<file path="config.mk">
export PLATFORM = ihp-sg13g2
export DESIGN_NAME = booth_r4_seq_mult
export DESIGN_NICKNAME = d
export VERILOG_FILES = /design/src/rtl/booth_r4_seq_mult.sv
export SDC_FILE = /design/constraint.sdc
export NUM_CORES = 1
export LEC_CHECK = 0
export BUFFER_PORTS_ARGS = -buffer_cell sg13g2_buf_2
export CORE_UTILIZATION = 45
export CTS_CLUSTER_SIZE = 4
export DETAILED_ROUTE_END_ITERATION = 10
export GPL_ROUTABILITY_DRIVEN = 0
export HOLD_SLACK_MARGIN = 0.06
export SLEW_MARGIN = 20
export SYNTH_ARGS = -nofsm -noshare
export SYNTH_HDL_FRONTEND = slang
export SYNTH_SLANG_ARGS = --single-unit
export TNS_END_PERCENT = 10
</file>
<file path="constraint.sdc">
create_clock -name i_clk -period 10.1 [get_ports i_clk]
set_clock_uncertainty 0.05 [all_clocks]
set_input_delay 0.505 -clock i_clk [delete_from_list [all_inputs] [get_ports i_clk]]
set_output_delay 0.505 -clock i_clk [all_outputs]
set_load 0.05 [all_outputs]
</file>
<file path="src/rtl/booth_r4_seq_mult.sv">
// Iterative radix-4 Booth multiplier, WIDTH x WIDTH -> 2*WIDTH.
// Accumulates PP_PER_CYCLE partial products per clock, with valid/ready handshakes on both sides.
module booth_r4_seq_mult #(
  parameter int unsigned WIDTH        = 16,
  parameter int unsigned PP_PER_CYCLE = 1
) (
  input  logic               i_clk,
  input  logic               i_rst_n,
  input  logic               i_clr,
  input  logic               i_valid,
  output logic               o_ready,
  input  logic               i_multa_ns,
  input  logic               i_multb_ns,
  input  logic [WIDTH-1:0]   i_multa,
  input  logic [WIDTH-1:0]   i_multb,
  output logic               o_valid,
  input  logic               i_ready,
  output logic [2*WIDTH-1:0] o_product,
  output logic               o_signed,
  output logic               o_busy
);

  localparam int unsigned NPP = WIDTH / 2 + 1;
  localparam int unsigned AW  = 2 * WIDTH + 2;
  localparam int unsigned CW  = $clog2(NPP + 1);
  localparam logic [CW-1:0] LastCnt = CW'(NPP - PP_PER_CYCLE);
  localparam logic [CW-1:0] CntStep = CW'(PP_PER_CYCLE);

  typedef enum logic [1:0] {StIdle, StCalc, StDone} state_e;

  state_e             state_q, state_d;
  logic [WIDTH+1:0]   x_q;
  logic [WIDTH+2:0]   y_q;
  logic [CW-1:0]      cnt_q;
  logic [AW-1:0]      acc_q, acc_sum;
  logic               sgn_q;
  logic [2*WIDTH-1:0] product_q;
  logic               signed_q;
  logic               accept, last;

  assign accept = (state_q == StIdle) & i_valid & ~i_clr;
  assign last   = (cnt_q == LastCnt);

  always_ff @(posedge i_clk or negedge i_rst_n) begin
    if (!i_rst_n) state_q <= StIdle;
    else          state_q <= state_d;
  end

  always_comb begin
    state_d = state_q;
    if (i_clr) begin
      state_d = StIdle;
    end else begin
      unique case (state_q)
        StIdle:  if (i_valid) state_d = StCalc;
        StCalc:  if (last)    state_d = StDone;
        StDone:  if (i_ready) state_d = StIdle;
        default: state_d = StIdle;
      endcase
    end
  end

  always_comb begin
    o_ready   = (state_q == StIdle);
    o_valid   = (state_q == StDone);
    o_busy    = (state_q != StIdle);
    o_product = product_q;
    o_signed  = signed_q;
  end

  // Booth digits cnt .. cnt+PP_PER_CYCLE-1, each scaled by 4^k into the accumulator.
  logic [AW-1:0] xe, pp;
  logic [2:0]    trip;
  int unsigned   sh;

  always_comb begin
    acc_sum = acc_q;
    xe      = {{WIDTH{x_q[WIDTH+1]}}, x_q};
    pp      = '0;
    trip    = '0;
    sh      = 0;
    for (int unsigned j = 0; j < PP_PER_CYCLE; j++) begin
      sh   = 2 * (32'(cnt_q) + j);
      trip = 3'(y_q >> sh);
      unique case (trip)
        3'b001, 3'b010: pp = xe;
        3'b101, 3'b110: pp = -xe;
        3'b011:         pp = xe << 1;
        3'b100:         pp = -(xe << 1);
        default:        pp = '0;
      endcase
      acc_sum = acc_sum + (pp << sh);
    end
  end

  always_ff @(posedge i_clk or negedge i_rst_n) begin
    if (!i_rst_n) begin
      x_q       <= '0;
      y_q       <= '0;
      cnt_q     <= '0;
      acc_q     <= '0;
      sgn_q     <= 1'b0;
      product_q <= '0;
      signed_q  <= 1'b0;
    end else if (accept) begin
      x_q   <= {{2{i_multa_ns & i_multa[WIDTH-1]}}, i_multa};
      y_q   <= {{2{i_multb_ns & i_multb[WIDTH-1]}}, i_multb, 1'b0};
      cnt_q <= '0;
      acc_q <= '0;
      sgn_q <= i_multa_ns | i_multb_ns;
    end else if (!i_clr && state_q == StCalc) begin
      acc_q <= acc_sum;
      cnt_q <= cnt_q + CntStep;
      if (last) begin
        product_q <= acc_sum[2*WIDTH-1:0];
        signed_q  <= sgn_q;
      end
    end
  end

endmodule

</file>
==> After elaboration in Yosys (flattened, before gate mapping) <==
Index checks and enable logic that the tools add are counted.
{ "totals": {"elab_cells": 52, "register_bits": 108, "inputBits": 39} }
{ "classes": {"eq_ne": 12, "n_mux": 10, "reduce_logical": 9, "add_sub_neg": 4, "shifts": 2, "n_bitwise": 7} }
{ "ops": {"columns": ["operator", "count"], "rows": [
  ["$pmux W34 S4", 1],
  ["$mux W34", 2],
  ["$neg A34 Y34", 2],
  ["$add A34 B34 Y34", 1],
  ["$shl A34 B5 Y34", 1],
  ["$shr A19 B5 Y3", 1],
  ["$eq A3 B3 Y1 const B", 3],
  ["$mux W2", 4],
  ["$mux W4", 2],
  ["$eq A3 B2 Y1 const B", 2],
  ["$ne A3 B3 Y1 const B", 2],
  ["$pmux W2 S3", 1],
  ["$reduce_and A3 Y1", 2],
  ["$add A4 B1 Y4 const B", 1],
  ["$and A1 B1 Y1", 4],
  ["$eq A4 B4 Y1 const B", 1],
  ["$reduce_bool A2 Y1", 2],
  ["$reduce_or A2 Y1", 2],
  ["$eq A3 B1 Y1 const B", 1],
  ["$ne A3 B2 Y1 const B", 1],
  ["$eq A2 B1 Y1 const B", 1],
  ["$eq A2 B2 Y1 const B", 1],
  ["$logic_not A2 Y1", 1],
  ["$not A1 Y1", 2],
  ["3 further kinds", 3]
]} }

==> Depth between registers and ports, before layout <==
Gate-level depths: netlist (run 1).
{ "logic_depth": {"word_depth": 8, "depth_mapped": 28, "mapped_depth_nobuf": 20} }

==> Worst setup path before layout (run 1) <==
OpenSTA, ideal clock, no wires.
{ "synth_timing": {"path_kind": "reg-to-reg", "start": "reg cnt_q[0]", "end": "reg acc_q[26]", "path_stages_with_launch": 26, "setup_slack_ps": 6648, "t_required_ps": 9930, "setup_ps": 120, "arrival_time_ps": 3282, "cell_sequence": "dfrbpq_1 -> buf_16 -> mux2_1 -> a221oi_1 -> or4_1 -> buf_4 -> nand3_1 -> buf_2 -> a22oi_1 -> a21o_1 -> buf_4 -> a21oi_1 -> mux2_1 -> buf_2 -> a21o_1 -> or4_1 -> and4_2 -> nor4_2 -> nor2_2 -> o21ai_1 -> nor3_2 -> nor4_1 -> nor4_2 -> nor3_2 -> mux2_1 -> nand3b_1"} }
{ "synth_between": {"elab_chain_len": 8, "elab_cells_between_ends": 14, "cone_classes": "1 x add/sub; 6 x eq/ne; 2 x shift; 3 x mux; 2 x reduce/logical"} }
{ "synth_lines": {"columns": ["element", "line", "source"], "rows": [
  ["from (decl)", "34", "logic [CW-1:0] cnt_q;"],
  ["from (signal assigned)", "113", "cnt_q <= cnt_q + CntStep;"],
  ["$shr A19 B5 Y3", "84", "trip = 3'(y_q >> sh);"],
  ["$eq A3 B3 Y1 (tied with other cells)", "85", "unique case (trip)"],
  ["$reduce_or A2 Y1", "85", null],
  ["$pmux W34 S4", "85", null],
  ["$shl A34 B5 Y34 (*)", "92", "acc_sum = acc_sum + (pp << sh);"],
  ["$add A34 B34 Y34 (*)", "92", null],
  ["$mux W34 (*)", "111", "end else if (!i_clr && state_q == StCalc) begin"],
  ["$mux W34 (*)", "105", "end else if (accept) begin"],
  ["to (signal assigned)", "112", "acc_q <= acc_sum;"],
  ["to (decl)", "35", "logic [AW-1:0] acc_q, acc_sum;"]
]} }
Mark *: on every way between the ends. The rest lies on a longest branch, timed or not. The select of a mux whose other input is x is not followed.
A chain may end at the register's enable or synchronous reset.

==> Worst setup path after layout (run 1) <==
Ends and elaborated chain as after synthesis.

==> results of run 1 <==
registers in the layout, indices dropped and copies added, names as in the netlist:
register   count
cnt_q          4
sgn_q          1
y_q           17
acc_q         32
state_q        2
o_product     32
x_q           17
o_signed       1
final timing paths:
path                                            from                   endpoint  slack, ns  depth (start not counted)
min in group asynchronous                    i_rst_n        y_q[13]$_DFFE_PN0P_       0.34                          1
min                        o_product[21]$_DFFE_PN0P_  o_product[21]$_DFFE_PN0P_       0.23                          2
max in group asynchronous                    i_rst_n  o_product[10]$_DFFE_PN0P_       8.47                          6
min reg2reg                o_product[21]$_DFFE_PN0P_  o_product[21]$_DFFE_PN0P_       0.23                          2
max reg2reg                     cnt_q[0]$_DFFE_PN0P_      acc_q[26]$_DFFE_PN0P_       5.27                         24
max                             cnt_q[0]$_DFFE_PN0P_      acc_q[26]$_DFFE_PN0P_       5.27                         24
cells in the final DEF (no fill, tap or decap), types with 2 or more instances in the layout:
| master | count |
|---|---|
| a21o_1 | 45 |
| a21oi_1 | 69 |
| a221oi_1 | 36 |
| a22oi_1 | 42 |
| and2_1 | 38 |
| and3_1 | 8 |
| and4_1 | 11 |
| buf_1 | 106 |
| buf_16 | 16 |
| buf_2 | 74 |
| dfrbpq_1 | 106 |
| inv_1 | 59 |
| mux2_1 | 63 |
| mux4_1 | 9 |
| nand2_1 | 126 |
| nand2b_1 | 25 |
| nand3_1 | 51 |
| nand3b_1 | 20 |
| nand4_1 | 17 |
| nor2_1 | 93 |
| nor2_2 | 2 |
| nor2b_1 | 17 |
| nor3_1 | 47 |
| nor3_2 | 8 |
| nor4_1 | 18 |
| nor4_2 | 5 |
| o21ai_1 | 133 |
| or2_1 | 11 |
| or3_1 | 14 |
| or4_1 | 10 |
| xnor2_1 | 53 |
| xor2_1 | 9 |
layer usage:
metal,wire length [um],vias to the layer above,part of all wire
Metal3,18300,324,0.47
Metal5,37,-,0.00095
Metal4,2040,4,0.052
Metal1,-,4737,-
Metal2,18700,4423,0.48
stage by stage:
stage               instance area (um^2)  total power, mW  hold slack (ns)
finish                             18300             2.35            0.229
global route                       18300             2.51            0.244
CTS                                18300             2.34            0.234
detailed placement                 17600             1.96            0.225
global placement                   17600             1.94            0.221
floorplan                          17400             1.75            0.218
cells by family after synthesis:
kind of cell           Yosys count  share of synthesized area
AND/OR/NAND/NOR                525                      0.279
AO/OA/AOI/OAI                  327                      0.196
buffers and inverters          185                     0.0886
flip-flops                     106                      0.299
multiplexers                    72                     0.0856
XOR/XNOR                        62                     0.0518
power by group:
group	switching (mW)	total (mW)	internal, mW
logic	0.743	1.24	0.495
registers	0.0602	0.738	0.678
clock network	0.133	0.373	0.239
cell type report:
class                           count  area, um^2
Fill cell                        2299       19400
Timing Repair Buffer              180        1440
Sequential cell                   106        5190
Clock buffer                       17         749
Clock inverter                      6        32.7
Inverter                           54         296
Multi-Input combinational cell    986       10600
worst min-delay path: stages, from the launching register on:
cell      delay [ns]
dfrbpq_1        0.17
nand2_1         0.03
o21ai_1         0.04
==> flow_metrics.py, run 1 <==
metrics = {
    "synthesis": {
        "synth.net_count": 1316,
        "syn_area_mm2": 0.0174,
        "ys_seq_area_frac": 0.299,
        "ys.flop_type": "dfrbpq_1",
        "avgSynthCellArea_um2": 13.6,
        "synth_common_cells": "o21ai_1, nand2_1, dfrbpq_1",
        "ys_ff_latch": 106,
        "syn_inst": 1277,
        "yosysWarnings": 1,
        "synth_top_area_share": 0.299,
        "yosysTopAreaCell": "dfrbpq_1",
        "synth_cell_type_count": 41,
        "synthTopCellsByArea": "dfrbpq_1, o21ai_1, mux2_1",
        "yosysMostFrequentCell": "o21ai_1",
    },
    "die": {
        "taps": 0,
        "die_w_um": 231,
        "die_area_mm2": 0.0536,
        "initial_core_util": 0.460,
        "die_h_um": 231,
        "num_rows": 51,
        "io_pins": 75,
        "coreArea_mm2": 0.0378,
    },
    "timing": {
        "clock.fmax_ghz": 0.207,
        "setup_violations": 0,
        "grt_setup_unrepaired": "false",
        "period_needed_ns": 4.83,
        "drv_slew": 0,
        "hold_violations": 0,
        "worst_pin_slew_ns": 0.688,
        "finalCritPeriodShare": 0.479,
        "drv_fanout": 1,
        "finalSetupTns_ns": 0,
        "setup_slack_ns": 5.27,
        "slew_headroom": 0.726,
    },
    "global_routing": {
        "grtUsagemetal2": 0.225,
        "grt_pass1_wl_um": 61600,
        "grt_usage": 0.0967,
        "grt_pass1_vias": 9355,
        "grt_start_max_net_pins": 17,
        "grt_overflow": 0,
        "grt-busiest-layer": "Metal2",
        "use_metal3": 0.162,
        "antenna_found_initial": 0,
        "grt_util_metal4": 0.00649,
    },
    "clocking": {
        "cts_tree": "built",
        "clk_latency_ns": 0.31,
        "post-cts-setup-buffers": 0,
        "ctsResizeCount": 0,
        "cts_root_buffer": "buf_8",
        "cts_made_buffers": 17,
        "htreeDepth": 4,
        "clock_tree.buffer_depth": 2,
        "clock-sinks": 106,
        "holdBufCountCts": 0,
        "clkTransAtPathRegs_ns": 0.04,
    },
    "critical_path": {
        "critPathSlowestCell": "o21ai_1",
        "cp_top_family": "simple AND/OR/NAND/NOR gates",
        "critPathMostFrequentCell": "buf_1",
        "path_class": "register to register",
        "cp-start-kind": "register",
        "path_cells": "buf_1 > buf_1 > mux2_1 > o21ai_1 > or3_1 > nor2_1 > buf_1 > buf_1 > a22oi_1 > a21o_1 > a21oi_1 > mux2_1 > a21o_1 > or4_1 > and4_2 > nor4_2 > nor2_2 > o21ai_1 > nor3_2 > nor4_1 > nor4_2 > nor3_2 > mux2_1 > nand3b_1",
        "critPathRequiredTime_ns": 10.24,
        "cp.arrival_ns": 4.97,
        "critPathCaptureType": "register",
        "critical_path_buf_inv_count": 4,
        "critPathMaxStageDelay_ns": 0.35,
        "path_max_fanout": 8,
    },
    "power": {
        "vdd_drop_max_v": 0.00205,
        "power.leakage_nw": 1300,
        "powerDensity_mw_per_mm2": 128,
    },
    "placement": {
        "place_ws_ns": 5.35,
        "placed_cells": 1326,
        "portBuffers": 74,
        "hpwlAfterDp_um": 31700,
    },
    "routing": {
        "wl_per_cell_um": 29.0,
        "routed_wl_um": 39100,
        "drtAntennaViolNets": 0,
        "drtIter0Drc": 584,
        "via_per_inst": 7.03,
        "first_pass_iters": 4,
        "drc": 0,
        "via_count": 9488,
    },
    "outcome": {
        "status": "finished, violations left",
        "violations": "fanout limit",
    },
    "worst_hold_path": {
        "min_path_type": "register to register",
    },
    "finish": {
        "fin_cells": 1349,
        "area_growth_pct": 5.64,
        "drive_above_1_share": 0.0838,
        "fin_nets": 1384,
        "n_antenna_cell": 0,
        "utilization": 0.486,
    },
    "run": {
        "cap_violations": 0,
    },
}
Power figures use the tool's default switching activity.
==> run 2, diff against run 1 <==
- PLACE_DENSITY: default -> 0.65
- clock period: 10.1 -> 4.1 ns (I/O delays scaled with it)
==> run 2 against run 1 <==
Compared with the run above:
- the flow still finishes with violations (fanout limit)
- sequential cell count did not move
- global-route usage fell by 0.31 points
- clock-buffer cell count did not move
- combinational power rose to 2.6 times the previous value
- final cell count rose by 8.4%
- first-iteration DRC count rose by 2.2%
- non-clock buffer count rose by 113
- largest power group unchanged
- register-to-register slack got worse by 5.1 ns
- via count rose by 3.1%
==> flow_metrics.py, run 2 (synthesis gave the netlist of run 1 again) <==
metrics = {
    "placement": {
        "hpwlAfterDp_um": 31100,
        "portBuffers": 74,
        "place_area_mm2": 0.0179,
        "placed_cells": 1367,
    },
    "global_routing": {
        "use_metal3": 0.157,
        "grt_overflow": 0,
        "grt_util_metal4": 0.00268,
        "grt_pass1_vias": 9418,
        "grt_pass1_wl_um": 60100,
        "antenna_found_initial": 0,
        "grt_usage": 0.0937,
        "grt_start_max_net_pins": 17,
        "grt-busiest-layer": "Metal2",
        "grtUsagemetal2": 0.222,
    },
    "finish": {
        "drive_above_1_share": 0.105,
        "fin_cells": 1462,
        "stdcell_area_mm2": 0.0197,
        "area_growth_pct": 13.3,
        "layout_commonest_cell": "buf_1",
        "fin_nets": 1497,
        "n_antenna_cell": 0,
        "layout_common_cells": "buf_1, o21ai_1, nand2_1",
    },
    "routing": {
        "drtIter0Drc": 597,
        "first_pass_iters": 5,
        "via_count": 9779,
        "drtAntennaViolNets": 0,
        "wl_per_cell_um": 26.6,
        "drc": 0,
        "via_per_inst": 6.69,
        "routed_wl_um": 38900,
    },
    "timing": {
        "finalSetupTns_ns": 0,
        "drv_fanout": 1,
        "finalCritPeriodShare": 0.953,
        "period_needed_ns": 3.91,
        "drv_slew": 0,
        "slew_headroom": 0.849,
        "worst_pin_slew_ns": 0.379,
        "clock.fmax_ghz": 0.256,
        "hold_violations": 0,
        "setup_violations": 0,
    },
    "die": {
        "taps": 0,
        "initial_core_util": 0.460,
        "io_pins": 75,
        "die_h_um": 231,
        "coreArea_mm2": 0.0378,
        "die_area_mm2": 0.0536,
        "die_w_um": 231,
        "num_rows": 51,
    },
    "outcome": {
        "violations": "fanout limit",
        "status": "finished, violations left",
    },
    "critical_path": {
        "reg2reg_from": "cnt_q[2]$_DFFE_PN0P_",
        "cp_top_family": "simple AND/OR/NAND/NOR gates",
        "path_max_fanout": 8,
        "critical_path_buf_inv_count": 7,
        "critPathMaxStageDelay_ns": 0.28,
        "path_class": "register to register",
        "cp-start-kind": "register",
        "critPathCaptureType": "register",
        "critPathRequiredTime_ns": 4.24,
        "critPathSlowestCell": "dfrbpq_1",
        "critPathLaunch": "cnt_q[2]$_DFFE_PN0P_",
        "cp.arrival_ns": 4.05,
    },
    "power": {
        "power.leakage_nw": 1240,
        "powerDensity_mw_per_mm2": 303,
        "vdd_drop_max_v": 0.00604,
    },
    "run": {
        "cap_violations": 0,
    },
    "worst_hold_path": {
        "min_path_type": "primary input to register",
        "min_from": "i_valid",
    },
    "clocking": {
        "htreeDepth": 4,
        "cts_tree": "built",
        "clock_tree.buffer_depth": 2,
        "clk_latency_ns": 0.31,
        "cts_root_buffer": "buf_8",
        "cts_made_buffers": 17,
        "clkTransAtPathRegs_ns": 0.03,
        "clock-sinks": 106,
    },
}
run 2: cell count changes in the layout (fill, tap and decap cells not counted), moves of 2 or more:
cell | previous run | this run
dfrbpq_1 | 106 | 104
dfrbpq_2 | 0 | 2
nor2_2 | 2 | 5
nor2_1 | 93 | 90
buf_2 | 74 | 96
dlygate4sd3_1 | 0 | 38
buf_1 | 106 | 153
buf_4 | 0 | 2
buf_8 | 1 | 5
nor3_2 | 8 | 10
nor3_1 | 47 | 45
run 2: what timing repair did:
item                                    CTS  global route
endpoints found under the hold margin    36             0
endpoints found under the setup margin    0            30
hold buffers                             38             0
resized for setup                         0            16
setup buffers                             0            34
run 2: worst min-delay path, cell delays in order:
cell and delay (ns):
buf_2 0.06, nor2_1 0.06, a21oi_1 0.04, and2_1 0.07
run 2: power by group:
group | total, mW | switching [mW] | internal, mW
clock network | 0.902 | 0.311 | 0.589
logic | 3.24 | 1.88 | 1.37
registers | 1.82 | 0.147 | 1.67
total | 5.96 | 2.34 | 3.63
run 2: area by class of cell:
type	instances	area, um^2
fillers	2214	18100
inverters	54	296
flip-flops and latches	106	5200
multi-input cells	986	10700
clock inverters	6	32.7
clock buffers	17	749
repair buffers	293	2730
run 2: final timing paths:
path / endpoint / slack, ns / cells past startpoint
max in group asynchronous: o_product[14]$_DFFE_PN0P_ / 2.95 / 5
min in group asynchronous: y_q[1]$_DFFE_PN0P_ / 0.15 / 1
hold reg to reg: o_product[4]$_DFFE_PN0P_ / 0.23 / 2
hold / removal: state_q[0]$_DFFE_PN0P_ / 0.11 / 4
setup reg to reg: acc_q[30]$_DFFE_PN0P_ / 0.19 / 27
setup / recovery: acc_q[30]$_DFFE_PN0P_ / 0.19 / 27
run 2: layer usage:
metal	wire [um]	vias up
Metal1	-	4974
Metal2	18600	4422
Metal3	18100	381
Metal4	2280	2
Metal5	21	-
run 2: metrics by stage:
stage | hold WS [ns] | total power, mW | util | worst slack, ns
floorplan | 0.208 | 4.31 | - | 0.648
detailed placement | 0.225 | 4.88 | 0.474 | 0.0204
CTS | 0.0947 | 5.82 | 0.511 | 0.0433
global placement | 0.221 | 4.84 | 0.474 | 0.166
finish | 0.106 | 5.96 | 0.521 | 0.193
global route | 0.120 | 6.36 | 0.521 | -0.0289
==> run 3, diff against run 2 <==
- CORE_UTILIZATION: 45 -> 43
- PLACE_DENSITY: 0.65 -> default
==> run 3 against run 2 <==
Compared with the run above:
- the run still ends with fanout limit unresolved
- via count is 0.60% higher
- wire length increased by 5.5%
- combinational power hardly changed
- worst hold slack worse by 0.0055 ns
- final area about the same
- critical endpoint is now acc_q[29]$_DFFE_PN0P_
- critical path depth fell by 5
- register-to-register slack about the same
- largest cell class unchanged
- final cell count is 0.14% higher
- fmax grew 0.19%
- non-clock buffer count up 2
- worst setup slack gained 0.0075 ns
- sequential power hardly changed
==> flow_metrics.py, run 3 (synthesis gave the netlist of run 1 again) <==
metrics = {
    "outcome": {
        "status": "finished, violations left",
        "violations": "fanout limit",
    },
    "finish": {
        "multi_input_area_mm2": 0.0107,
        "drive_above_1_share": 0.101,
        "utilization": 0.499,
        "fin_nets": 1499,
        "fillers": 2367,
        "final-seq-area_mm2": 0.00519,
        "area_growth_pct": 13.2,
        "layout_common_cells": "buf_1, o21ai_1, nand2_1",
        "layout_commonest_cell": "buf_1",
        "n_antenna_cell": 0,
    },
    "routing": {
        "first_pass_iters": 4,
        "drtAntennaViolNets": 0,
        "via_per_inst": 6.72,
        "metal2_length_um": 19700,
        "dr_wl_metal4_um": 2000,
        "routed_wl_um": 41100,
        "drc": 0,
        "wl_metal3_um": 19400,
        "wl_per_cell_um": 28.1,
        "drtIter0Drc": 736,
        "via_count": 9838,
    },
    "critical_path": {
        "r2r_slack_ns": 0.20,
        "critPathMostFrequentCell": "a21o_1",
        "cp-start-kind": "register",
        "setup.worst_path.end": "acc_q[29]$_DFFE_PN0P_",
        "critPathSlowestCell": "nor4_1",
        "r2r_end": "acc_q[29]$_DFFE_PN0P_",
        "cp.arrival_ns": 4.04,
        "critPathLaunch": "x_q[1]$_DFFE_PN0P_",
        "critPathMaxStageDelay_ns": 0.36,
        "critPathCaptureType": "register",
        "path_cells": "or4_1 > buf_1 > nor4_1 > nor2_1 > a21o_1 > a22oi_1 > nor4_1 > a21o_1 > a221oi_1 > nand3_1 > o21ai_1 > a21oi_1 > o21ai_1 > nand2b_1 > o21ai_1 > buf_1 > nor3_1 > a21o_2 > nand2_1 > xnor2_1 > a21o_1 > a21o_1",
        "reg2regPathDepth": 22,
        "critPathRequiredTime_ns": 4.24,
        "path_max_fanout": 8,
        "path_class": "register to register",
        "reg2reg_from": "x_q[1]$_DFFE_PN0P_",
    },
    "timing": {
        "setup_slack_ns": 0.201,
        "drv_fanout": 1,
        "setup_violations": 0,
        "clock.fmax_ghz": 0.256,
        "period_needed_ns": 3.90,
        "grt_setup_unrepaired": "true",
        "drv_slew": 0,
        "slew_headroom": 0.841,
        "hold_violations": 0,
        "worst_pin_slew_ns": 0.398,
        "finalCritPeriodShare": 0.951,
    },
    "clocking": {
        "cts_tree": "built",
        "clkTransAtPathRegs_ns": 0.03,
        "clk_latency_ns": 0.31,
        "clock-sinks": 106,
        "cts_root_buffer": "buf_8",
        "clock_tree.buffer_depth": 2,
        "htreeDepth": 4,
        "cts_made_buffers": 17,
    },
    "placement": {
        "hpwlAfterDp_um": 32600,
        "place_ws_ns": 0.0449,
        "portBuffers": 74,
    },
    "die": {
        "die_area_mm2": 0.0557,
        "num_rows": 52,
        "die_w_um": 236,
        "coreArea_mm2": 0.0394,
        "io_pins": 75,
        "die_h_um": 236,
        "initial_core_util": 0.440,
        "taps": 0,
    },
    "global_routing": {
        "use_metal3": 0.164,
        "grt_util_metal4": 0.00304,
        "grt-busiest-layer": "Metal2",
        "grt_start_max_net_pins": 17,
        "grt_overflow": 0,
        "grt_pass1_vias": 9581,
        "grt_pass1_wl_um": 63400,
        "grt_usage": 0.0966,
        "grtUsagemetal2": 0.225,
        "antenna_found_initial": 0,
    },
    "power": {
        "vdd_drop_max_v": 0.00951,
        "power.leakage_nw": 1330,
        "powerDensity_mw_per_mm2": 305,
    },
    "run": {
        "cap_violations": 0,
    },
    "worst_hold_path": {
        "min_path_type": "primary input to register",
    },
}
-- run 3: worst max-delay path, delay by kind of cell, from the launching register on --
kind / cells / cell delay, ns
compound gates: 11 / 1.67
xor+xnor: 1 / 0.17
buf+inv: 2 / 0.24
flops: 1 / 0.26
simple gates: 8 / 1.38
-- run 3: how the worst min path moves through the flow --
stage / endpoint / startpoint / cells after the start / slack (ns)
after floorplan: state_q[1]$_DFFE_PN0P_ / i_clr / 1 / 0.21
after global placement: o_product[14]$_DFFE_PN0P_ / o_product[14]$_DFFE_PN0P_ / 2 / 0.22
after global routing: state_q[0]$_DFFE_PN0P_ / i_valid / 4 / 0.07
after detailed placement: o_product[21]$_DFFE_PN0P_ / o_product[21]$_DFFE_PN0P_ / 2 / 0.23
final: state_q[0]$_DFFE_PN0P_ / i_valid / 4 / 0.10
after CTS: state_q[0]$_DFFE_PN0P_ / i_valid / 4 / 0.08
-- run 3: stage by stage --
stage	TNS [ns]	std cells	power, mW	instance area (um^2)	hold WS, ns
detailed placement	0	1369	4.90	17900	0.226
floorplan	0	1277	4.31	17400	0.208
global route	-0.218	1464	6.40	19700	0.0741
global placement	0	1369	4.85	17900	0.221
finish	0	1464	6.00	19700	0.101
CTS	0	1429	5.87	19300	0.0812
-- run 3: report_power, final --
group          total (mW)  internal (mW)  switching (mW)
clock network       0.920          0.590           0.330
registers            1.82           1.67           0.152
logic                3.26           1.36            1.90
-- run 3: area by class of cell --
class	instances	share of cell area
Clock buffer	17	0.0381
Sequential cell	106	0.264
Inverter	54	0.0150
Timing Repair Buffer	295	0.137
Clock inverter	6	0.00166
Multi-Input combinational cell	986	0.544
-- run 3: timing repair --
item / in CTS / in global routing
gates resized for setup: 0 / 21
setup buffers: 0 / 35
endpoints found under the hold margin: 36 / 0
hold buffers: 37 / 0
setup endpoints to repair: 0 / 29
-- run 3: metal layers --
| layer | part of all wire | vias to the layer above |
|---|---|---|
| Metal3 | 0.47 | 331 |
| Metal5 | 0 | - |
| Metal2 | 0.48 | 4546 |
| Metal1 | - | 4959 |
| Metal4 | 0.049 | 2 |
